File: src/rtl/alu_sched_if.sv
// Requester-side bundle for alu_sched: two operation request channels plus the shared response.
// Latency: none (pure wiring).
// Backpressure: reqN_ready gates each request channel; the response path has none.
interface alu_sched_if #(
    parameter int word_width = 32,
    parameter int op_width   = 4,
    parameter int flag_width = 5
);
    logic                  req0_valid;
    logic                  req0_ready;
    logic [op_width-1:0]   req0_op;
    logic [word_width-1:0] req0_a;
    logic [word_width-1:0] req0_b;
    logic                  req0_cin;
    logic                  rsp0_valid;

    logic                  req1_valid;
    logic                  req1_ready;
    logic [op_width-1:0]   req1_op;
    logic [word_width-1:0] req1_a;
    logic [word_width-1:0] req1_b;
    logic                  req1_cin;
    logic                  rsp1_valid;

    logic [word_width-1:0] rsp_result;
    logic [flag_width-1:0] rsp_flags;

    // Requester side
    modport master (
        output req0_valid, req0_op, req0_a, req0_b, req0_cin,
        output req1_valid, req1_op, req1_a, req1_b, req1_cin,
        input  req0_ready, req1_ready, rsp0_valid, rsp1_valid, rsp_result, rsp_flags
    );

    // Scheduler side
    modport slave (
        input  req0_valid, req0_op, req0_a, req0_b, req0_cin,
        input  req1_valid, req1_op, req1_a, req1_b, req1_cin,
        output req0_ready, req1_ready, rsp0_valid, rsp1_valid, rsp_result, rsp_flags
    );
endinterface

File: src/rtl/alu_sched.sv
// Round-robin scheduler sharing one T1/T2/ALU datapath between two requesters.
// Latency: response pulse 3 cycles after the accept cycle; one operation per 4 cycles.
// Backpressure: ready only in IDLE for the granted requester; responses cannot be stalled.
module alu_sched #(
    parameter int word_width = 32,
    parameter int op_width   = 4,
    parameter int flag_width = 5
) (
    input  logic                  clk,
    input  logic                  rst,
    alu_sched_if.slave            bus,
    output logic                  busy,
    output logic                  t1_we,
    output logic                  t2_we,
    output logic [word_width-1:0] t1_in,
    output logic [word_width-1:0] t2_in,
    output logic                  t1_oe,
    output logic                  t2_oe,
    output logic                  alu_oe,
    output logic [op_width-1:0]   alu_opcode,
    output logic                  alu_carry,
    input  logic [word_width-1:0] alu_out,
    input  logic [flag_width-1:0] alu_flags
);

    typedef enum logic [1:0] {IDLE, LOAD, EXEC, DONE} state_t;

    state_t              state;
    logic                last_grant;   // index served most recently; loser of the next tie
    logic                grant_q;      // index that owns the operation in flight
    logic [op_width-1:0] op_q;
    logic                cin_q;

    logic                gnt_idx;
    logic                accept;

    // Arbitration: a lone requester wins; on a tie the one not served last wins
    always_comb begin
        gnt_idx = bus.req1_valid && (!bus.req0_valid || !last_grant);
    end

    assign bus.req0_ready = (state == IDLE) && bus.req0_valid && !gnt_idx;
    assign bus.req1_ready = (state == IDLE) && bus.req1_valid &&  gnt_idx;
    assign accept         = bus.req0_ready || bus.req1_ready;
    assign busy           = (state != IDLE);

    // Sequencer: latch the winning op, then drive registered controls through LOAD/EXEC/DONE
    always_ff @(posedge clk) begin
        if (rst) begin
            state          <= IDLE;
            last_grant     <= 1'b1;
            grant_q        <= 1'b0;
            op_q           <= '0;
            cin_q          <= 1'b0;
            t1_we          <= 1'b0;
            t2_we          <= 1'b0;
            t1_in          <= '0;
            t2_in          <= '0;
            t1_oe          <= 1'b0;
            t2_oe          <= 1'b0;
            alu_oe         <= 1'b0;
            alu_opcode     <= '0;
            alu_carry      <= 1'b0;
            bus.rsp0_valid <= 1'b0;
            bus.rsp1_valid <= 1'b0;
            bus.rsp_result <= '0;
            bus.rsp_flags  <= '0;
        end else begin
            // Controls are single-state pulses; result/flags hold until the next capture
            t1_we          <= 1'b0;
            t2_we          <= 1'b0;
            t1_in          <= '0;
            t2_in          <= '0;
            t1_oe          <= 1'b0;
            t2_oe          <= 1'b0;
            alu_oe         <= 1'b0;
            alu_opcode     <= '0;
            alu_carry      <= 1'b0;
            bus.rsp0_valid <= 1'b0;
            bus.rsp1_valid <= 1'b0;

            case (state)
                IDLE: begin
                    if (accept) begin
                        state      <= LOAD;
                        grant_q    <= gnt_idx;
                        last_grant <= gnt_idx;
                        op_q       <= gnt_idx ? bus.req1_op  : bus.req0_op;
                        cin_q      <= gnt_idx ? bus.req1_cin : bus.req0_cin;
                        // Operands go straight into the LOAD-cycle write data registers
                        t1_we      <= 1'b1;
                        t2_we      <= 1'b1;
                        t1_in      <= gnt_idx ? bus.req1_a : bus.req0_a;
                        t2_in      <= gnt_idx ? bus.req1_b : bus.req0_b;
                    end
                end
                LOAD: begin
                    state      <= EXEC;
                    t1_oe      <= 1'b1;
                    t2_oe      <= 1'b1;
                    alu_oe     <= 1'b1;
                    alu_opcode <= op_q;
                    alu_carry  <= cin_q;
                end
                EXEC: begin
                    state          <= DONE;
                    bus.rsp_result <= alu_out;
                    bus.rsp_flags  <= alu_flags;
                    bus.rsp0_valid <= !grant_q;
                    bus.rsp1_valid <= grant_q;
                end
                DONE: begin
                    state <= IDLE;
                end
                default: begin
                    state <= IDLE;
                end
            endcase
        end
    end

endmodule

File: src/flat_wrapper.sv
// flat-port wrapper written by rule: the top's interface ports become plain ports
module alu_sched_flat 
#(
    parameter int word_width = 32,
    parameter int op_width   = 4,
    parameter int flag_width = 5
)
  (clk, rst, busy, t1_we, t2_we, t1_in, t2_in, t1_oe, t2_oe, alu_oe, alu_opcode, alu_carry, alu_out, alu_flags, bus_req0_valid, bus_req0_op, bus_req0_a, bus_req0_b, bus_req0_cin, bus_req1_valid, bus_req1_op, bus_req1_a, bus_req1_b, bus_req1_cin, bus_req0_ready, bus_req1_ready, bus_rsp0_valid, bus_rsp1_valid, bus_rsp_result, bus_rsp_flags);
  alu_sched_if #(.word_width(word_width), .op_width(op_width), .flag_width(flag_width)) bus_i ();
  input  logic clk;
  input  logic rst;
  output logic busy;
  output logic t1_we;
  output logic t2_we;
  output logic [word_width-1:0] t1_in;
  output logic [word_width-1:0] t2_in;
  output logic t1_oe;
  output logic t2_oe;
  output logic alu_oe;
  output logic [op_width-1:0] alu_opcode;
  output logic alu_carry;
  input  logic [word_width-1:0] alu_out;
  input  logic [flag_width-1:0] alu_flags;
  input wire logic [$bits(bus_i.req0_valid)-1:0] bus_req0_valid;
  input wire logic [$bits(bus_i.req0_op)-1:0] bus_req0_op;
  input wire logic [$bits(bus_i.req0_a)-1:0] bus_req0_a;
  input wire logic [$bits(bus_i.req0_b)-1:0] bus_req0_b;
  input wire logic [$bits(bus_i.req0_cin)-1:0] bus_req0_cin;
  input wire logic [$bits(bus_i.req1_valid)-1:0] bus_req1_valid;
  input wire logic [$bits(bus_i.req1_op)-1:0] bus_req1_op;
  input wire logic [$bits(bus_i.req1_a)-1:0] bus_req1_a;
  input wire logic [$bits(bus_i.req1_b)-1:0] bus_req1_b;
  input wire logic [$bits(bus_i.req1_cin)-1:0] bus_req1_cin;
  output wire logic [$bits(bus_i.req0_ready)-1:0] bus_req0_ready;
  output wire logic [$bits(bus_i.req1_ready)-1:0] bus_req1_ready;
  output wire logic [$bits(bus_i.rsp0_valid)-1:0] bus_rsp0_valid;
  output wire logic [$bits(bus_i.rsp1_valid)-1:0] bus_rsp1_valid;
  output wire logic [$bits(bus_i.rsp_result)-1:0] bus_rsp_result;
  output wire logic [$bits(bus_i.rsp_flags)-1:0] bus_rsp_flags;
  assign bus_i.req0_valid = bus_req0_valid;
  assign bus_i.req0_op = bus_req0_op;
  assign bus_i.req0_a = bus_req0_a;
  assign bus_i.req0_b = bus_req0_b;
  assign bus_i.req0_cin = bus_req0_cin;
  assign bus_i.req1_valid = bus_req1_valid;
  assign bus_i.req1_op = bus_req1_op;
  assign bus_i.req1_a = bus_req1_a;
  assign bus_i.req1_b = bus_req1_b;
  assign bus_i.req1_cin = bus_req1_cin;
  assign bus_req0_ready = bus_i.req0_ready;
  assign bus_req1_ready = bus_i.req1_ready;
  assign bus_rsp0_valid = bus_i.rsp0_valid;
  assign bus_rsp1_valid = bus_i.rsp1_valid;
  assign bus_rsp_result = bus_i.rsp_result;
  assign bus_rsp_flags = bus_i.rsp_flags;
  alu_sched #(.word_width(word_width), .op_width(op_width), .flag_width(flag_width)) u_core (.clk(clk), .rst(rst), .bus(bus_i), .busy(busy), .t1_we(t1_we), .t2_we(t2_we), .t1_in(t1_in), .t2_in(t2_in), .t1_oe(t1_oe), .t2_oe(t2_oe), .alu_oe(alu_oe), .alu_opcode(alu_opcode), .alu_carry(alu_carry), .alu_out(alu_out), .alu_flags(alu_flags));
endmodule
File: config.mk
export PLATFORM = ihp-sg13g2
export DESIGN_NAME = alu_sched_flat
export DESIGN_NICKNAME = d
export VERILOG_FILES = /design/src/rtl/alu_sched_if.sv /design/src/rtl/alu_sched.sv /design/src/flat_wrapper.sv
export SDC_FILE = /design/constraint.sdc
export NUM_CORES = 1
export LEC_CHECK = 0
export BUFFER_PORTS_ARGS = -buffer_cell sg13g2_buf_2
export CAP_MARGIN = 20
export CORE_AREA = 24 24 224 227
export CTS_BUF_LIST = sg13g2_buf_4
export CTS_CLUSTER_SIZE = 4
export DETAILED_ROUTE_END_ITERATION = 7
export DIE_AREA = 0 0 248 251
export REMOVE_ABC_BUFFERS = 1
export SETUP_SLACK_MARGIN = 0.5
export SLEW_MARGIN = 20
export SYNTH_ARGS = -nofsm -noshare
export SYNTH_HDL_FRONTEND = slang
export SYNTH_SLANG_ARGS = --single-unit
File: constraint.sdc
create_clock -name clk -period 0.9 [get_ports clk]
set_clock_uncertainty 0.05 [all_clocks]
set_input_delay 0.135 -clock clk [delete_from_list [all_inputs] [get_ports clk]]
set_output_delay 0.135 -clock clk [all_outputs]
set_load 0.02 [all_outputs]
== Yosys cells after proc, flatten, opt, wreduce, memory -nomap -nowiden ==
Index checks and enable logic that the tools add are counted.

* Output and inout port bits: 116
* Flip-flop bits (word level): 119
* Input port bits: 179
* Logic and storage cells: 49

* Mux-type cells: 8
* Equality and inequality tests: 4
* Bitwise gates (word level): 4
* Reduce and logical (&&, ||, !) cells: 18

{| class="wikitable"
|+ Operators by type and width
! cell !! number
|-
| 2-to-1 mux 32 bit || 2
|-
| one-hot mux 2 bit (4 select lines) || 1
|-
| OR reduction 2 bit || 3
|-
| logical AND 1 bit || 5
|-
| equality test 2 bit, second input constant || 2
|-
| zero test 1 bit || 4
|-
| 2-to-1 mux 4 bit || 1
|-
| inverter 1 bit || 4
|-
| 2-to-1 mux 1 bit || 3
|-
| OR reduction 3 bit || 1
|-
| equality test 2 x 1 -> 1 bit, second input constant || 1
|-
| zero test 2 bit || 1
|-
| logical OR 1 bit || 2
|-
| 2-to-1 mux 2 bit || 1
|-
| inequality test 2 x 1 -> 1 bit, second input constant || 1
|-
| AND reduction 2 bit || 1
|-
| nonzero test 2 bit || 1
|}

== Longest topological paths before layout ==
Gate-level depths: netlist (run 1).

* Depth after elaboration: 8
* Gate-level depth with buffers: 6
* Gate-level depth less buffers: 4

== Least setup slack after synthesis (run 1) ==
OpenSTA, ideal clock, no wires.

* Path type: reg2reg
* Start: register u_core.state[1]
* End: register u_core.t1_in[13]
* Buffers on the path: 2
* Arrival: 0.786 ns
* Required time: 0.729 ns
* Library setup time: 0.121 ns
* Period minus slack after synthesis: 0.957 ns
* Setup slack: -0.057 ns
* Stages on the path, launching flop included: 7
* Cell sequence: dfrbpq_1 -> nor2_2 -> inv_4 -> or3_1 -> buf_4 -> buf_8 -> a21oi_2

* Cells in the longest elaborated chain, start to end: 6
* Elaborated cells on any way between the ends: 9
* Classes of those cells: 2 x bitwise; 7 x reduce/logical

{| class="wikitable"
|+ RTL lines
! item !! RTL line !! RTL
|-
| from (decl) || alu_sched.sv:28 || <nowiki>state_t state;</nowiki>
|-
| from (signal assigned) || alu_sched.sv:50 || <nowiki>state <= IDLE;</nowiki>
|-
| from (signal assigned) || alu_sched.sv:85 || <nowiki>state <= LOAD;</nowiki>
|-
| from (signal assigned) || alu_sched.sv:98 || <nowiki>state <= EXEC;</nowiki>
|-
| zero test 2 bit * || alu_sched.sv:42, alu_sched.sv:43, alu_sched.sv:82 ||
|-
| logical AND 1 bit, on equally long branches (2 in series) || alu_sched.sv:42, alu_sched.sv:43 ||
|-
| logical OR 1 bit || alu_sched.sv:44 || <nowiki>assign accept = bus.req0_ready || bus.req1_ready;</nowiki>
|-
| inverter 1 bit (no line) || -- ||
|-
| OR reduction 3 bit (no line) * || -- ||
|-
| to (signal assigned) || alu_sched.sv:93 || <nowiki>t1_in <= gnt_idx ? bus.req1_a : bus.req0_a;</nowiki>
|-
| to (decl) || alu_sched.sv:15 || <nowiki>output logic [word_width-1:0] t1_in,</nowiki>
|}

Mark *: on every way between the ends. The rest lies on a longest branch, timed or not.
A chain may end at the register's enable or synchronous reset.

== Worst setup path after layout (run 1) ==
* Start: register u_core.last_grant
* End: output port bus_req0_ready

* Cells in the longest elaborated chain, start to end: 5

{| class="wikitable"
|+ RTL lines
! item !! RTL line !! RTL
|-
| from (decl) || alu_sched.sv:29 || <nowiki>logic last_grant;</nowiki>
|-
| from (signal assigned) || alu_sched.sv:87 || <nowiki>last_grant <= gnt_idx;</nowiki>
|-
| zero test 1 bit || alu_sched.sv:39 || <nowiki>gnt_idx = bus.req1_valid && (!bus.req0_valid || !last_grant);</nowiki>
|-
| logical OR 1 bit || alu_sched.sv:39 ||
|-
| logical AND 1 bit || alu_sched.sv:39 ||
|-
| zero test 1 bit || alu_sched.sv:42 || <nowiki>assign bus.req0_ready = (state == IDLE) && bus.req0_valid && !gnt_idx;</nowiki>
|-
| logical AND 1 bit || alu_sched.sv:42 ||
|-
| to (decl) || flat_wrapper.sv:34 || <nowiki>output wire logic [$bits(bus_i.req0_ready)-1:0] bus_req0_ready;</nowiki>
|}

No other way between the ends.

==> results_tabular.tex, run 1 <==
\begin{tabular}{lr}
\hline
Metric & Value \\
\hline
\multicolumn{2}{l}{\textbf{Run status}} \\
\quad Status & finished, violations left \\
\quad Violated checks & hold timing, fanout limit, setup timing \\
\multicolumn{2}{l}{\textbf{Synth}} \\
\quad Post-Synthesis Mean Instance Area & 18.20 sq um \\
\quad Flip-flop and latch count after synthesis & 119 \\
\quad Cell Area, Synth & 0.009810 sq mm \\
\quad Top cells by area in the synthesized netlist & sg13g2\_dfrbpq\_1 59\%, sg13g2\_a21oi\_2 7.2\%, sg13g2\_o21ai\_1 6.6\% \\
\quad Count of unique library cells instantiated by Yosys & 22 \\
\quad Yosys synthesis warning count & 1 \\
\quad Register area share after synthesis & roughly three fifths \\
\quad Cell taking the most area after synthesis & sg13g2\_dfrbpq\_1 \\
\quad Proportion of netlist area held by the largest area contributor & 59.42\% \\
\quad Cell count after synthesis & 539 \\
\multicolumn{2}{l}{\textbf{Routing}} \\
\quad Detailed-routed wire length on Metal4 & 778 um \\
\quad Post-Route WL & about 36,000 um \\
\quad Final antenna-violating net count & 0 \\
\quad Post-DR wirelength/cell & between 30 and 40 um \\
\quad Via total after detailed routing & 5,771 \\
\quad Vias per Instance & roughly 5 \\
\quad Violation count after the first detailed-routing iteration & 327 \\
\quad Residual DRC & 0 \\
\quad Wire length on Metal2 & 19,110 um \\
\quad Metal3 Routed Length & 15,800 um \\
\quad Number of search-and-repair iterations in the first detailed-routing pass & 4 \\
\multicolumn{2}{l}{\textbf{Worst setup path}} \\
\quad Critical path start-end classification & flip-flop to primary output \\
\quad Category of the worst setup path launch point & flip-flop \\
\quad Required @ worst endpoint & 0.71 ns \\
\quad Critical path arrival & 1.01 ns \\
\quad Worst stage delay on the critical path & 0.20 ns \\
\quad Slowest cell on the critical path & sg13g2\_dfrbpq\_2 \\
\quad Worst path cell trace & nand2\_2, buf\_8, nand2\_2, and3\_1, buf\_8 \\
\quad Max Fanout on Critical Path & 4 \\
\quad Kind of capture point of the worst setup path & primary output \\
\multicolumn{2}{l}{\textbf{Cells and area}} \\
\quad Fin area & 0.01880 sq mm \\
\quad Number of nets in the layout & 1,305 \\
\quad Ratio of cells with drive above 1 in the final layout & 61.43\% \\
\quad Diode insertion count for antenna repair & 0 \\
\quad Utilization after layout & 46.98\% \\
\quad Synthesis-to-layout area growth & 91.59\% \\
\multicolumn{2}{l}{\textbf{Die}} \\
\quad Total die area & 0.06225 sq mm \\
\quad Area of the core & about 0.040 sq mm \\
\quad Starting Density & 24.52\% \\
\quad Standard-cell row count & 53 \\
\quad Floorplan die height & 251 um \\
\quad I/O Pins & between 200 and 300 \\
\quad Die width & 248 um \\
\quad Num tapcells & 0 \\
\multicolumn{2}{l}{\textbf{STA}} \\
\quad Number of hold violations in the final report & 101 \\
\quad Share of the clock period used by the worst path & 132.5\% \\
\quad Worst setup margin & -0.2921 ns \\
\quad Setup Total Neg Slack & -21.57 ns \\
\quad F\_max & 0.8389 GHz \\
\quad Tightest Pin Transition & about 0.25 ns \\
\quad Max-fanout violation count & 1 \\
\quad Setup repair after global routing missed its margin & yes \\
\quad Max-slew violation count & 0 \\
\quad Worst hold-check slack & -0.1361 ns \\
\quad Crit path time final & 1.192 ns \\
\quad Final setup violating endpoints & $\sim$120 \\
\quad Remaining max-slew budget at the tightest pin & 89.87\% \\
\multicolumn{2}{l}{\textbf{Global routing}} \\
\quad First-pass GRT wire length & 48,390 um \\
\quad Largest net degree at the start of global routing & 17 \\
\quad Total gr overflow & 0 \\
\quad Antenna violations before repair & 0 \\
\quad GRT Total Usage & 7.159\% \\
\quad Number of global-route vias before repair & 5,896 \\
\multicolumn{2}{l}{\textbf{Power}} \\
\quad Design Power & $\sim$15 mW \\
\quad Power density normalized to cell area & 793.3 mW/mm\^{}2 \\
\quad Lkg Pwr & 1529 nW \\
\quad Worst supply voltage drop on vdd & 9222 uV \\
\multicolumn{2}{l}{\textbf{CTS}} \\
\quad Clock-pin slew on the worst setup and hold paths & approximately 0.040 ns \\
\quad Number of H-tree levels & 5 \\
\quad TritonCTS buffer count & 49 \\
\quad Clock tree from TritonCTS & done \\
\quad Clk Tree Root Cell & sg13g2\_buf\_4 \\
\quad Sinks on Clock Net & 119 \\
\quad Clock buffer depth & 3 \\
\quad Latest clock arrival within the worst-skew pair & between 0.3 and 0.4 ns \\
\multicolumn{2}{l}{\textbf{Job}} \\
\quad Maximum Capacitance Violations & 0 \\
\multicolumn{2}{l}{\textbf{Placement}} \\
\quad Half-perimeter wire length after detailed placement & about 26,000 um \\
\quad Port buffer count & 294 \\
\quad Instance area after placement & 0.01420 sq mm \\
\quad Placer congestion estimate & about 0.62 \\
\multicolumn{2}{l}{\textbf{Hold path}} \\
\quad Type of the tightest min-delay check & primary input to flip-flop \\
\hline
\end{tabular}
worst paths after layout:
path | startpoint | end | slack [ns] | depth (start not counted)
setup / recovery | u_core.last_grant | bus_req0_ready | -0.29 | 5
hold / removal | alu_out[12] | u_core.bus.rsp_result[12] | -0.14 | 3
setup reg to reg | u_core.state[1] | u_core.t1_in[26] | -0.28 | 9
hold reg to reg | u_core.grant_q | u_core.bus.rsp0_valid | 0.23 | 1
critical path: cells and delay by family, from the launching register on:
| kind | cells | cell delay (ns) |
|---|---|---|
| flops | 1 | 0.20 |
| simple gates | 3 | 0.23 |
| buf+inv | 2 | 0.18 |
Yosys cell counts, drive strengths merged:
master,instances
inv,11
nand2b,3
o21ai,71
a21oi,105
tiehi,1
or3,1
and3,1
nor2,3
nor2b,2
nand2,77
nand3,65
a221oi,10
and2,6
buf,57
dfrbpq,119
nor3,7
where the power goes:
part           total (mW)  switching, mW  internal (mW)
sequential           7.90          0.167           7.74
clock                3.55           1.54           2.01
combinational        3.46           1.46           2.00
total                14.9           3.17           11.7
final cells by class:
cell class                      instances  area [sq um]
Clock buffer                           49         711.2
Clock inverter                          9         48.99
Fill cell                            2308         21210
Inverter                               11         70.76
Multi-Input combinational cell        351          3959
Sequential cell                       119          5988
Tie cell                              119         863.7
Timing Repair Buffer                  475          7154
cell usage in the layout (no fill, tap or decap), types with 7 or more instances in the layout:
| cell type | instances |
|---|---|
| sg13g2_buf_2 | 199 |
| sg13g2_buf_8 | 151 |
| sg13g2_tiehi | 119 |
| sg13g2_a21oi_2 | 103 |
| sg13g2_buf_1 | 90 |
| sg13g2_dfrbpq_2 | 87 |
| sg13g2_o21ai_1 | 71 |
| sg13g2_nand3_1 | 65 |
| sg13g2_nand2_2 | 63 |
| sg13g2_buf_4 | 59 |
| sg13g2_dfrbpq_1 | 32 |
| sg13g2_buf_16 | 20 |
| sg13g2_inv_1 | 18 |
| sg13g2_nand2_1 | 14 |
| sg13g2_a221oi_1 | 10 |
| sg13g2_nor3_2 | 7 |
through the flow:
stage | cells | worst slack, ns
after global routing | 1133 | -0.4400
after global placement | 999 | -0.1118
after detailed placement | 999 | -0.1259
after CTS | 1102 | -0.3359
after floorplan | 600 | -0.7647
final | 1133 | -0.2921
layer usage:
metal	vias to the layer above	share of wire [%]	GRT usage, %
Metal3	106	44	11.73
Metal2	2630	54	17.52
Metal1	3031	-	-
Metal4	4	2.2	0
Metal5	-	0.039	0
flip-flops by register name, summed over array words and instances (netlist names), 2 cells and up:
signal	cells
u_core.t2_in	32
u_core.op_q	4
u_core.t1_in	32
u_core.bus.rsp_result	32
u_core.alu_opcode	4
u_core.state	2
u_core.bus.rsp_flags	5
logic make-up (layout without fill, tap and decap cells):
family | Yosys count | count (layout) | share of synthesized area, %
AO/OA/AOI/OAI | 186 | 186 | 20.47
AND/OR/NAND/NOR | 165 | 165 | 13.89
other | 1 | 119 | 0.07398
buffers and inverters | 68 | 544 | 6.140
flip-flops | 119 | 119 | 59.42
what timing repair did:
item / CTS / global route
pin swaps: 63 / 38
setup buffers: 45 / 26
setup endpoints to repair: 235 / 235
hold endpoints to repair: 106 / 106
gates resized for setup: 349 / 71
No activity file was read; power rests on OpenSTA's default activity.
==> run 2, diff against run 1 <==
--- a/config.mk
+++ b/config.mk
@@ -9,3 +9,3 @@
 export CAP_MARGIN = 20
-export CORE_AREA = 24 24 224 227
+export CORE_AREA = 18 18 218 221
 export CTS_BUF_LIST = sg13g2_buf_4
@@ -13,3 +13,3 @@
 export DETAILED_ROUTE_END_ITERATION = 7
-export DIE_AREA = 0 0 248 251
+export DIE_AREA = 0 0 236 239
 export REMOVE_ABC_BUFFERS = 1
==> constraint.sdc (replaced) <==
create_clock -name clk -period 0.9 [get_ports clk]
set_clock_uncertainty 0.05 [all_clocks]
set_input_delay 0.18 -clock clk [delete_from_list [all_inputs] [get_ports clk]]
set_output_delay 0.18 -clock clk [all_outputs]
set_load 0.02 [all_outputs]
==> results_tabular.tex, run 2 (same netlist as run 1, synthesis figures left out) <==
\begin{tabular}{lr}
\hline
Metric & Value \\
\hline
\multicolumn{2}{l}{\textbf{Worst setup path}} \\
\quad Max Fanout on Critical Path & 3 (-1) \\
\quad Category of the worst setup path launch point & flip-flop \\
\quad Kind of capture point of the worst setup path & primary output \\
\quad Required @ worst endpoint & 0.67 ns (-0.04 ns) \\
\quad Critical path arrival & 1.00 ns (about the same) \\
\quad Critical path start-end classification & flip-flop to primary output \\
\multicolumn{2}{l}{\textbf{STA}} \\
\quad Crit path time final & 1.232 ns (+0.04011 ns) \\
\quad Setup Total Neg Slack & -16.71 ns (+4.866 ns) \\
\quad Setup repair after global routing missed its margin & yes \\
\quad F\_max & 0.8116 GHz (-3.3\%) \\
\quad Worst setup margin & -0.3322 ns (-0.04011 ns) \\
\quad Worst hold-check slack & -0.08742 ns (+0.04869 ns) \\
\quad Max-fanout violation count & 1 (unchanged) \\
\quad Max-slew violation count & 0 (unchanged) \\
\quad Final setup violating endpoints & 128 (+10\%) \\
\quad Remaining max-slew budget at the tightest pin & 90.03\% (+0.16 points) \\
\quad Number of hold violations in the final report & 106 (+5.0\%) \\
\quad Share of the clock period used by the worst path & 136.9\% (+4.5 points) \\
\quad Tightest Pin Transition & 0.2499 ns (-0.003953 ns) \\
\multicolumn{2}{l}{\textbf{Cells and area}} \\
\quad Leading cell type in the layout, fill and taps excluded & sg13g2\_buf\_2 \\
\quad Diode insertion count for antenna repair & 0 (unchanged) \\
\quad Ratio of cells with drive above 1 in the final layout & 61.80\% (+0.37 points) \\
\quad Commonest non-fill, non-tap cells in the layout & 209 x sg13g2\_buf\_2, 145 x sg13g2\_buf\_8, 119 x sg13g2\_tiehi \\
\quad Multi-input combinational cell area & 0.003963 sq mm (about the same) \\
\quad Number of nets in the layout & 1,303 (-0.15\%) \\
\quad Utilization after layout & 46.76\% (-0.22 points) \\
\quad Synthesis-to-layout area growth & 90.68\% \\
\quad FILL cells & 2,269 (-1.7\%) \\
\quad Biggest registers after layout & u\_core.bus.rsp\_result x32, u\_core.t1\_in x32, u\_core.t2\_in x32 \\
\quad Total area of sequential cells & 0.005988 sq mm (unchanged) \\
\quad Non-filler instance count after layout & 1,131 (-0.18\%) \\
\multicolumn{2}{l}{\textbf{CTS}} \\
\quad Clock-pin slew on the worst setup and hold paths & 0.04 ns (about the same) \\
\quad Clk Tree Root Cell & sg13g2\_buf\_4 \\
\quad Latest clock arrival within the worst-skew pair & 0.38 ns (about the same) \\
\quad Clock tree from TritonCTS & done \\
\quad Number of H-tree levels & 5 (unchanged) \\
\quad Clock buffer depth & 3 (unchanged) \\
\quad TritonCTS buffer count & 49 (unchanged) \\
\quad Sinks on Clock Net & 119 (unchanged) \\
\multicolumn{2}{l}{\textbf{Die}} \\
\quad Total die area & 0.05640 sq mm (-9.4\%) \\
\quad Die width & 236 um (-4.8\%) \\
\quad Floorplan die height & 239 um (-4.8\%) \\
\quad Starting Density & 24.52\% (unchanged) \\
\quad I/O Pins & 295 (unchanged) \\
\quad Standard-cell row count & 53 (unchanged) \\
\quad Num tapcells & 0 (unchanged) \\
\quad Area of the core & 0.04000 sq mm (unchanged) \\
\multicolumn{2}{l}{\textbf{Placement}} \\
\quad Placer congestion estimate & 0.6054 (-2.4\%) \\
\quad Half-perimeter wire length after detailed placement & 24,810 um (-5.7\%) \\
\quad Port buffer count & 294 (unchanged) \\
\quad Count of placed standard cells including taps & 1,015 (+1.6\%) \\
\quad Worst slack, placed & -0.2586 ns (-0.1327 ns) \\
\multicolumn{2}{l}{\textbf{Routing}} \\
\quad Post-DR wirelength/cell & 30.07 um (-4.6\%) \\
\quad Violation count after the first detailed-routing iteration & 251 (-23\%) \\
\quad Number of search-and-repair iterations in the first detailed-routing pass & 4 (unchanged) \\
\quad Residual DRC & 0 (unchanged) \\
\quad Via total after detailed routing & 5,753 (-0.31\%) \\
\quad Final antenna-violating net count & 0 (unchanged) \\
\quad Post-Route WL & 34,010 um (-4.7\%) \\
\quad Vias per Instance & 5.087 (-0.14\%) \\
\multicolumn{2}{l}{\textbf{Global routing}} \\
\quad First-pass GRT wire length & 47,440 um (-2.0\%) \\
\quad Number of global-route vias before repair & 6,156 (+4.4\%) \\
\quad GRT Total Usage & 7.559\% (+0.40 points) \\
\quad Largest net degree at the start of global routing & 17 (unchanged) \\
\quad Antenna violations before repair & 0 (unchanged) \\
\quad Total gr overflow & 0 (unchanged) \\
\multicolumn{2}{l}{\textbf{Power}} \\
\quad Worst supply voltage drop on vdd & 20,080 uV (+120\%) \\
\quad Design Power & 14.92 mW (about the same) \\
\quad Power density normalized to cell area & 797.3 mW/mm\^{}2 (+0.51\%) \\
\quad Lkg Pwr & 1541 nW (+0.79\%) \\
\multicolumn{2}{l}{\textbf{Run status}} \\
\quad Status & finished, violations left \\
\quad Violated checks & hold timing, fanout limit, setup timing \\
\multicolumn{2}{l}{\textbf{Hold path}} \\
\quad Type of the tightest min-delay check & primary input to flip-flop \\
\multicolumn{2}{l}{\textbf{Job}} \\
\quad Maximum Capacitance Violations & 0 (unchanged) \\
\hline
\end{tabular}
## run 2: cell count changes in the layout (fill, tap and decap cells not counted), moves of 2 or more
cell and change:
sg13g2_buf_8 -6, sg13g2_buf_16 +2, sg13g2_buf_4 -4, sg13g2_buf_2 +10
sg13g2_dlygate4sd3_1 -5
## run 2: repair_timing
item | CTS | global route
hold endpoints to repair | 106 | 106
setup endpoints to repair | 235 | 235
gates cloned | 0 | 0
setup buffers | 42 | 16
gates resized for setup | 386 | 49
pin swaps | 87 | 43
## run 2: critical path, cell delays in order (launching register included)
cell	delay, ns
sg13g2_dfrbpq_2	0.19
sg13g2_nor2_2	0.07
sg13g2_buf_2	0.09
sg13g2_nand3_1	0.11
sg13g2_inv_1	0.05
sg13g2_buf_2	0.10
## run 2: worst paths after layout
path	endpoint	slack (ns)	start	depth (start not counted)
worst min register to register	u_core.alu_opcode[1]	0.23	u_core.op_q[1]	2
worst max-delay path	bus_req1_ready	-0.33	u_core.state[0]	5
worst min-delay path	u_core.bus.rsp_result[18]	-0.09	alu_out[18]	3
worst max register to register	u_core.t2_in[5]	-0.23	u_core.state[0]	9
## run 2: layout make-up
class,count,area share [%]
Tie cell,119,4.617
Inverter,11,0.3783
Timing Repair Buffer,473,37.75
Sequential cell,119,32.01
Clock inverter,9,0.2619
Multi-Input combinational cell,351,21.18
Clock buffer,49,3.802
## run 2: report_power, final
group / internal [mW] / switching [mW] / total [mW]
combinational: 1.97 / 1.46 / 3.43
sequential: 7.74 / 0.168 / 7.90
clock: 2.01 / 1.57 / 3.58
total: 11.7 / 3.20 / 14.9
## run 2: per-stage QoR
step           hold slack [ns]  instance area, sq um
5_1_grt                -0.1362                 18710
4_1_cts                -0.1097                 18230
2_1_floorplan           0.1827                 10130
6_report              -0.08742                 18710
3_5_place_dp            0.2266                 14130
3_3_place_gp            0.2233                 14130
## run 2: routing by layer
layer   vias up  GRT usage [%]  routed length, um  share of wire, %
Metal1     3021              -                  -                 -
Metal2     2609          17.32              17640                52
Metal3      111          13.02              15660                46
Metal4       12         0.2722                652               1.9
Metal5        -              0                 52              0.15
==> run 3, diff against run 2 <==
- CAP_MARGIN: 20 -> 15
- CELL_PAD_IN_SITES_DETAIL_PLACEMENT: default -> 1
- CELL_PAD_IN_SITES_GLOBAL_PLACEMENT: default -> 2
- PLACE_DENSITY_LB_ADDON: default -> 0.1
==> results_tabular.tex, run 3 (same netlist as run 1, synthesis figures left out) <==
\begin{tabular}{lr}
\hline
Metric & Value \\
\hline
\multicolumn{2}{l}{\textbf{Power}} \\
\quad Design Power & 14.82 mW (-0.66\%) \\
\quad Lkg Pwr & 1444 nW (-6.3\%) \\
\quad Power density normalized to cell area & 797.7 mW/mm\^{}2 (about the same) \\
\quad Worst supply voltage drop on vdd & 13,910 uV (-31\%) \\
\multicolumn{2}{l}{\textbf{Worst setup path}} \\
\quad Required @ worst endpoint & 1.11 ns (+0.44 ns) \\
\quad Kind of capture point of the worst setup path & flip-flop \\
\quad Critical path start-end classification & flip-flop to flip-flop \\
\quad Critical path arrival & 1.46 ns (+0.46 ns) \\
\quad Max Fanout on Critical Path & 8 (+5) \\
\quad Category of the worst setup path launch point & flip-flop \\
\multicolumn{2}{l}{\textbf{Routing}} \\
\quad Number of search-and-repair iterations in the first detailed-routing pass & 4 (unchanged) \\
\quad Post-Route WL & 34,260 um (+0.73\%) \\
\quad Via total after detailed routing & 5,608 (-2.5\%) \\
\quad Residual DRC & 0 (unchanged) \\
\quad Violation count after the first detailed-routing iteration & 184 (-27\%) \\
\quad Wire length on Metal2 & 17,890 um (+1.4\%) \\
\quad Detailed-routed wire length on Metal4 & 217 um (-67\%) \\
\quad Metal3 Routed Length & 16,140 um (+3.0\%) \\
\quad Post-DR wirelength/cell & 30.34 um (+0.91\%) \\
\quad Final antenna-violating net count & 0 (unchanged) \\
\quad Vias per Instance & 4.967 (-2.3\%) \\
\multicolumn{2}{l}{\textbf{STA}} \\
\quad Max-fanout violation count & 1 (unchanged) \\
\quad Final setup violating endpoints & 122 (-4.7\%) \\
\quad F\_max & 0.8037 GHz (-0.97\%) \\
\quad Number of hold violations in the final report & 106 (unchanged) \\
\quad Max-slew violation count & 0 (unchanged) \\
\quad Worst hold-check slack & -0.08562 ns (+0.001796 ns) \\
\quad Remaining max-slew budget at the tightest pin & 91.08\% (+1.1 points) \\
\quad Setup Total Neg Slack & -23.59 ns (-6.885 ns) \\
\quad Worst setup margin & -0.3442 ns (-0.01205 ns) \\
\quad Crit path time final & 1.244 ns (+0.01205 ns) \\
\quad Tightest Pin Transition & 0.2236 ns (-0.02639 ns) \\
\quad Share of the clock period used by the worst path & 138.2\% (+1.3 points) \\
\quad Setup repair after global routing missed its margin & yes \\
\multicolumn{2}{l}{\textbf{Cells and area}} \\
\quad Commonest non-fill, non-tap cells in the layout & 204 x sg13g2\_buf\_2, 153 x sg13g2\_buf\_8, 119 x sg13g2\_tiehi \\
\quad Biggest registers after layout & u\_core.bus.rsp\_result x32, u\_core.t1\_in x32, u\_core.t2\_in x32 \\
\quad FILL cells & 2,663 (+17\%) \\
\quad Number of nets in the layout & 1,301 (-0.15\%) \\
\quad Synthesis-to-layout area growth & 89.35\% \\
\quad Total area of sequential cells & 0.006009 sq mm (+0.36\%) \\
\quad Leading cell type in the layout, fill and taps excluded & sg13g2\_buf\_2 \\
\quad Diode insertion count for antenna repair & 0 (unchanged) \\
\quad Ratio of cells with drive above 1 in the final layout & 59.08\% (-2.7 points) \\
\quad Multi-input combinational cell area & 0.003756 sq mm (-5.2\%) \\
\quad Fin area & 0.01858 sq mm (-0.70\%) \\
\quad Utilization after layout & 46.44\% (-0.33 points) \\
\quad Non-filler instance count after layout & 1,129 (-0.18\%) \\
\multicolumn{2}{l}{\textbf{Die}} \\
\quad Floorplan die height & 239 um (unchanged) \\
\quad Num tapcells & 0 (unchanged) \\
\quad Total die area & 0.05640 sq mm (unchanged) \\
\quad Die width & 236 um (unchanged) \\
\quad Area of the core & 0.04000 sq mm (unchanged) \\
\quad Starting Density & 24.52\% (unchanged) \\
\quad I/O Pins & 295 (unchanged) \\
\quad Standard-cell row count & 53 (unchanged) \\
\multicolumn{2}{l}{\textbf{CTS}} \\
\quad Clock buffer depth & 3 (unchanged) \\
\quad Latest clock arrival within the worst-skew pair & 0.39 ns (about the same) \\
\quad Sinks on Clock Net & 119 (unchanged) \\
\quad Clk Tree Root Cell & sg13g2\_buf\_4 \\
\quad Number of H-tree levels & 5 (unchanged) \\
\quad Clock tree from TritonCTS & done \\
\quad TritonCTS buffer count & 49 (unchanged) \\
\quad Clock-pin slew on the worst setup and hold paths & 0.04 ns (about the same) \\
\multicolumn{2}{l}{\textbf{Hold path}} \\
\quad Type of the tightest min-delay check & primary input to flip-flop \\
\multicolumn{2}{l}{\textbf{Placement}} \\
\quad Count of placed standard cells including taps & 1,012 (-0.30\%) \\
\quad Instance area after placement & 0.01435 sq mm (+1.5\%) \\
\quad Worst slack, placed & -0.2852 ns (-0.02655 ns) \\
\quad Half-perimeter wire length after detailed placement & 27,130 um (+9.3\%) \\
\quad Placer congestion estimate & 0.5863 (-3.2\%) \\
\quad Port buffer count & 294 (unchanged) \\
\multicolumn{2}{l}{\textbf{Global routing}} \\
\quad Number of global-route vias before repair & 6,338 (+3.0\%) \\
\quad Largest net degree at the start of global routing & 17 (unchanged) \\
\quad GRT Total Usage & 7.800\% (+0.24 points) \\
\quad Total gr overflow & 0 (unchanged) \\
\quad First-pass GRT wire length & 49,050 um (+3.4\%) \\
\quad Antenna violations before repair & 0 (unchanged) \\
\multicolumn{2}{l}{\textbf{Job}} \\
\quad Maximum Capacitance Violations & 0 (unchanged) \\
\multicolumn{2}{l}{\textbf{Run status}} \\
\quad Violated checks & hold timing, fanout limit, setup timing \\
\quad Status & finished, violations left \\
\hline
\end{tabular}
## run 3: cell types whose count changed in the layout (fill, tap and decap cells not counted), sizes merged
| cell | before | now |
|---|---|---|
| buf | 522 | 520 |
## run 3: report_power, final
part / total (mW) / internal [mW] / switching [mW]
clock: 3.54 / 2.01 / 1.53
combinational: 3.36 / 1.97 / 1.39
sequential: 7.92 / 7.75 / 0.171
## run 3: layout make-up
| type | count | share of cell area [%] |
|---|---|---|
| Clock inverter | 9 | 0.2637 |
| Timing Repair Buffer | 471 | 38.30 |
| Sequential cell | 119 | 32.35 |
| Multi-Input combinational cell | 351 | 20.22 |
| Tie cell | 119 | 4.649 |
| Clock buffer | 49 | 3.829 |
| Inverter | 11 | 0.3907 |
## run 3: critical path: stages (launching register included)
cell and delay, ns:
sg13g2_dfrbpq_2 0.19, sg13g2_nor2_2 0.07, sg13g2_buf_1 0.08, sg13g2_buf_2 0.08
sg13g2_inv_4 0.03, sg13g2_buf_1 0.06, sg13g2_or3_1 0.21, sg13g2_buf_8 0.12
sg13g2_buf_16 0.09, sg13g2_buf_16 0.08, sg13g2_a21oi_2 0.05
## run 3: timing repair
item,4_1_cts,5_1_grt
setup buffers,34,25
endpoints found under the hold margin,106,106
pin swaps,44,6
endpoints found under the setup margin,235,235
resized for setup,271,104
## run 3: path summary, 6_finish.rpt
check / start / endpoint / slack [ns] / cells after the start
worst max register to register: u_core.state[0] / u_core.t2_in[9] / -0.34 / 10
worst min-delay path: alu_out[18] / u_core.bus.rsp_result[18] / -0.09 / 3
worst max-delay path: u_core.state[0] / u_core.t2_in[9] / -0.34 / 10
worst min register to register: u_core.grant_q / u_core.bus.rsp0_valid / 0.24 / 1
## run 3: per-layer routing
metal	up-vias	share of wire, %	track usage, %
Metal1	3028	-	-
Metal4	5	0.63	0
Metal3	37	47	13.41
Metal5	-	0.023	0
Metal2	2538	52	18.18
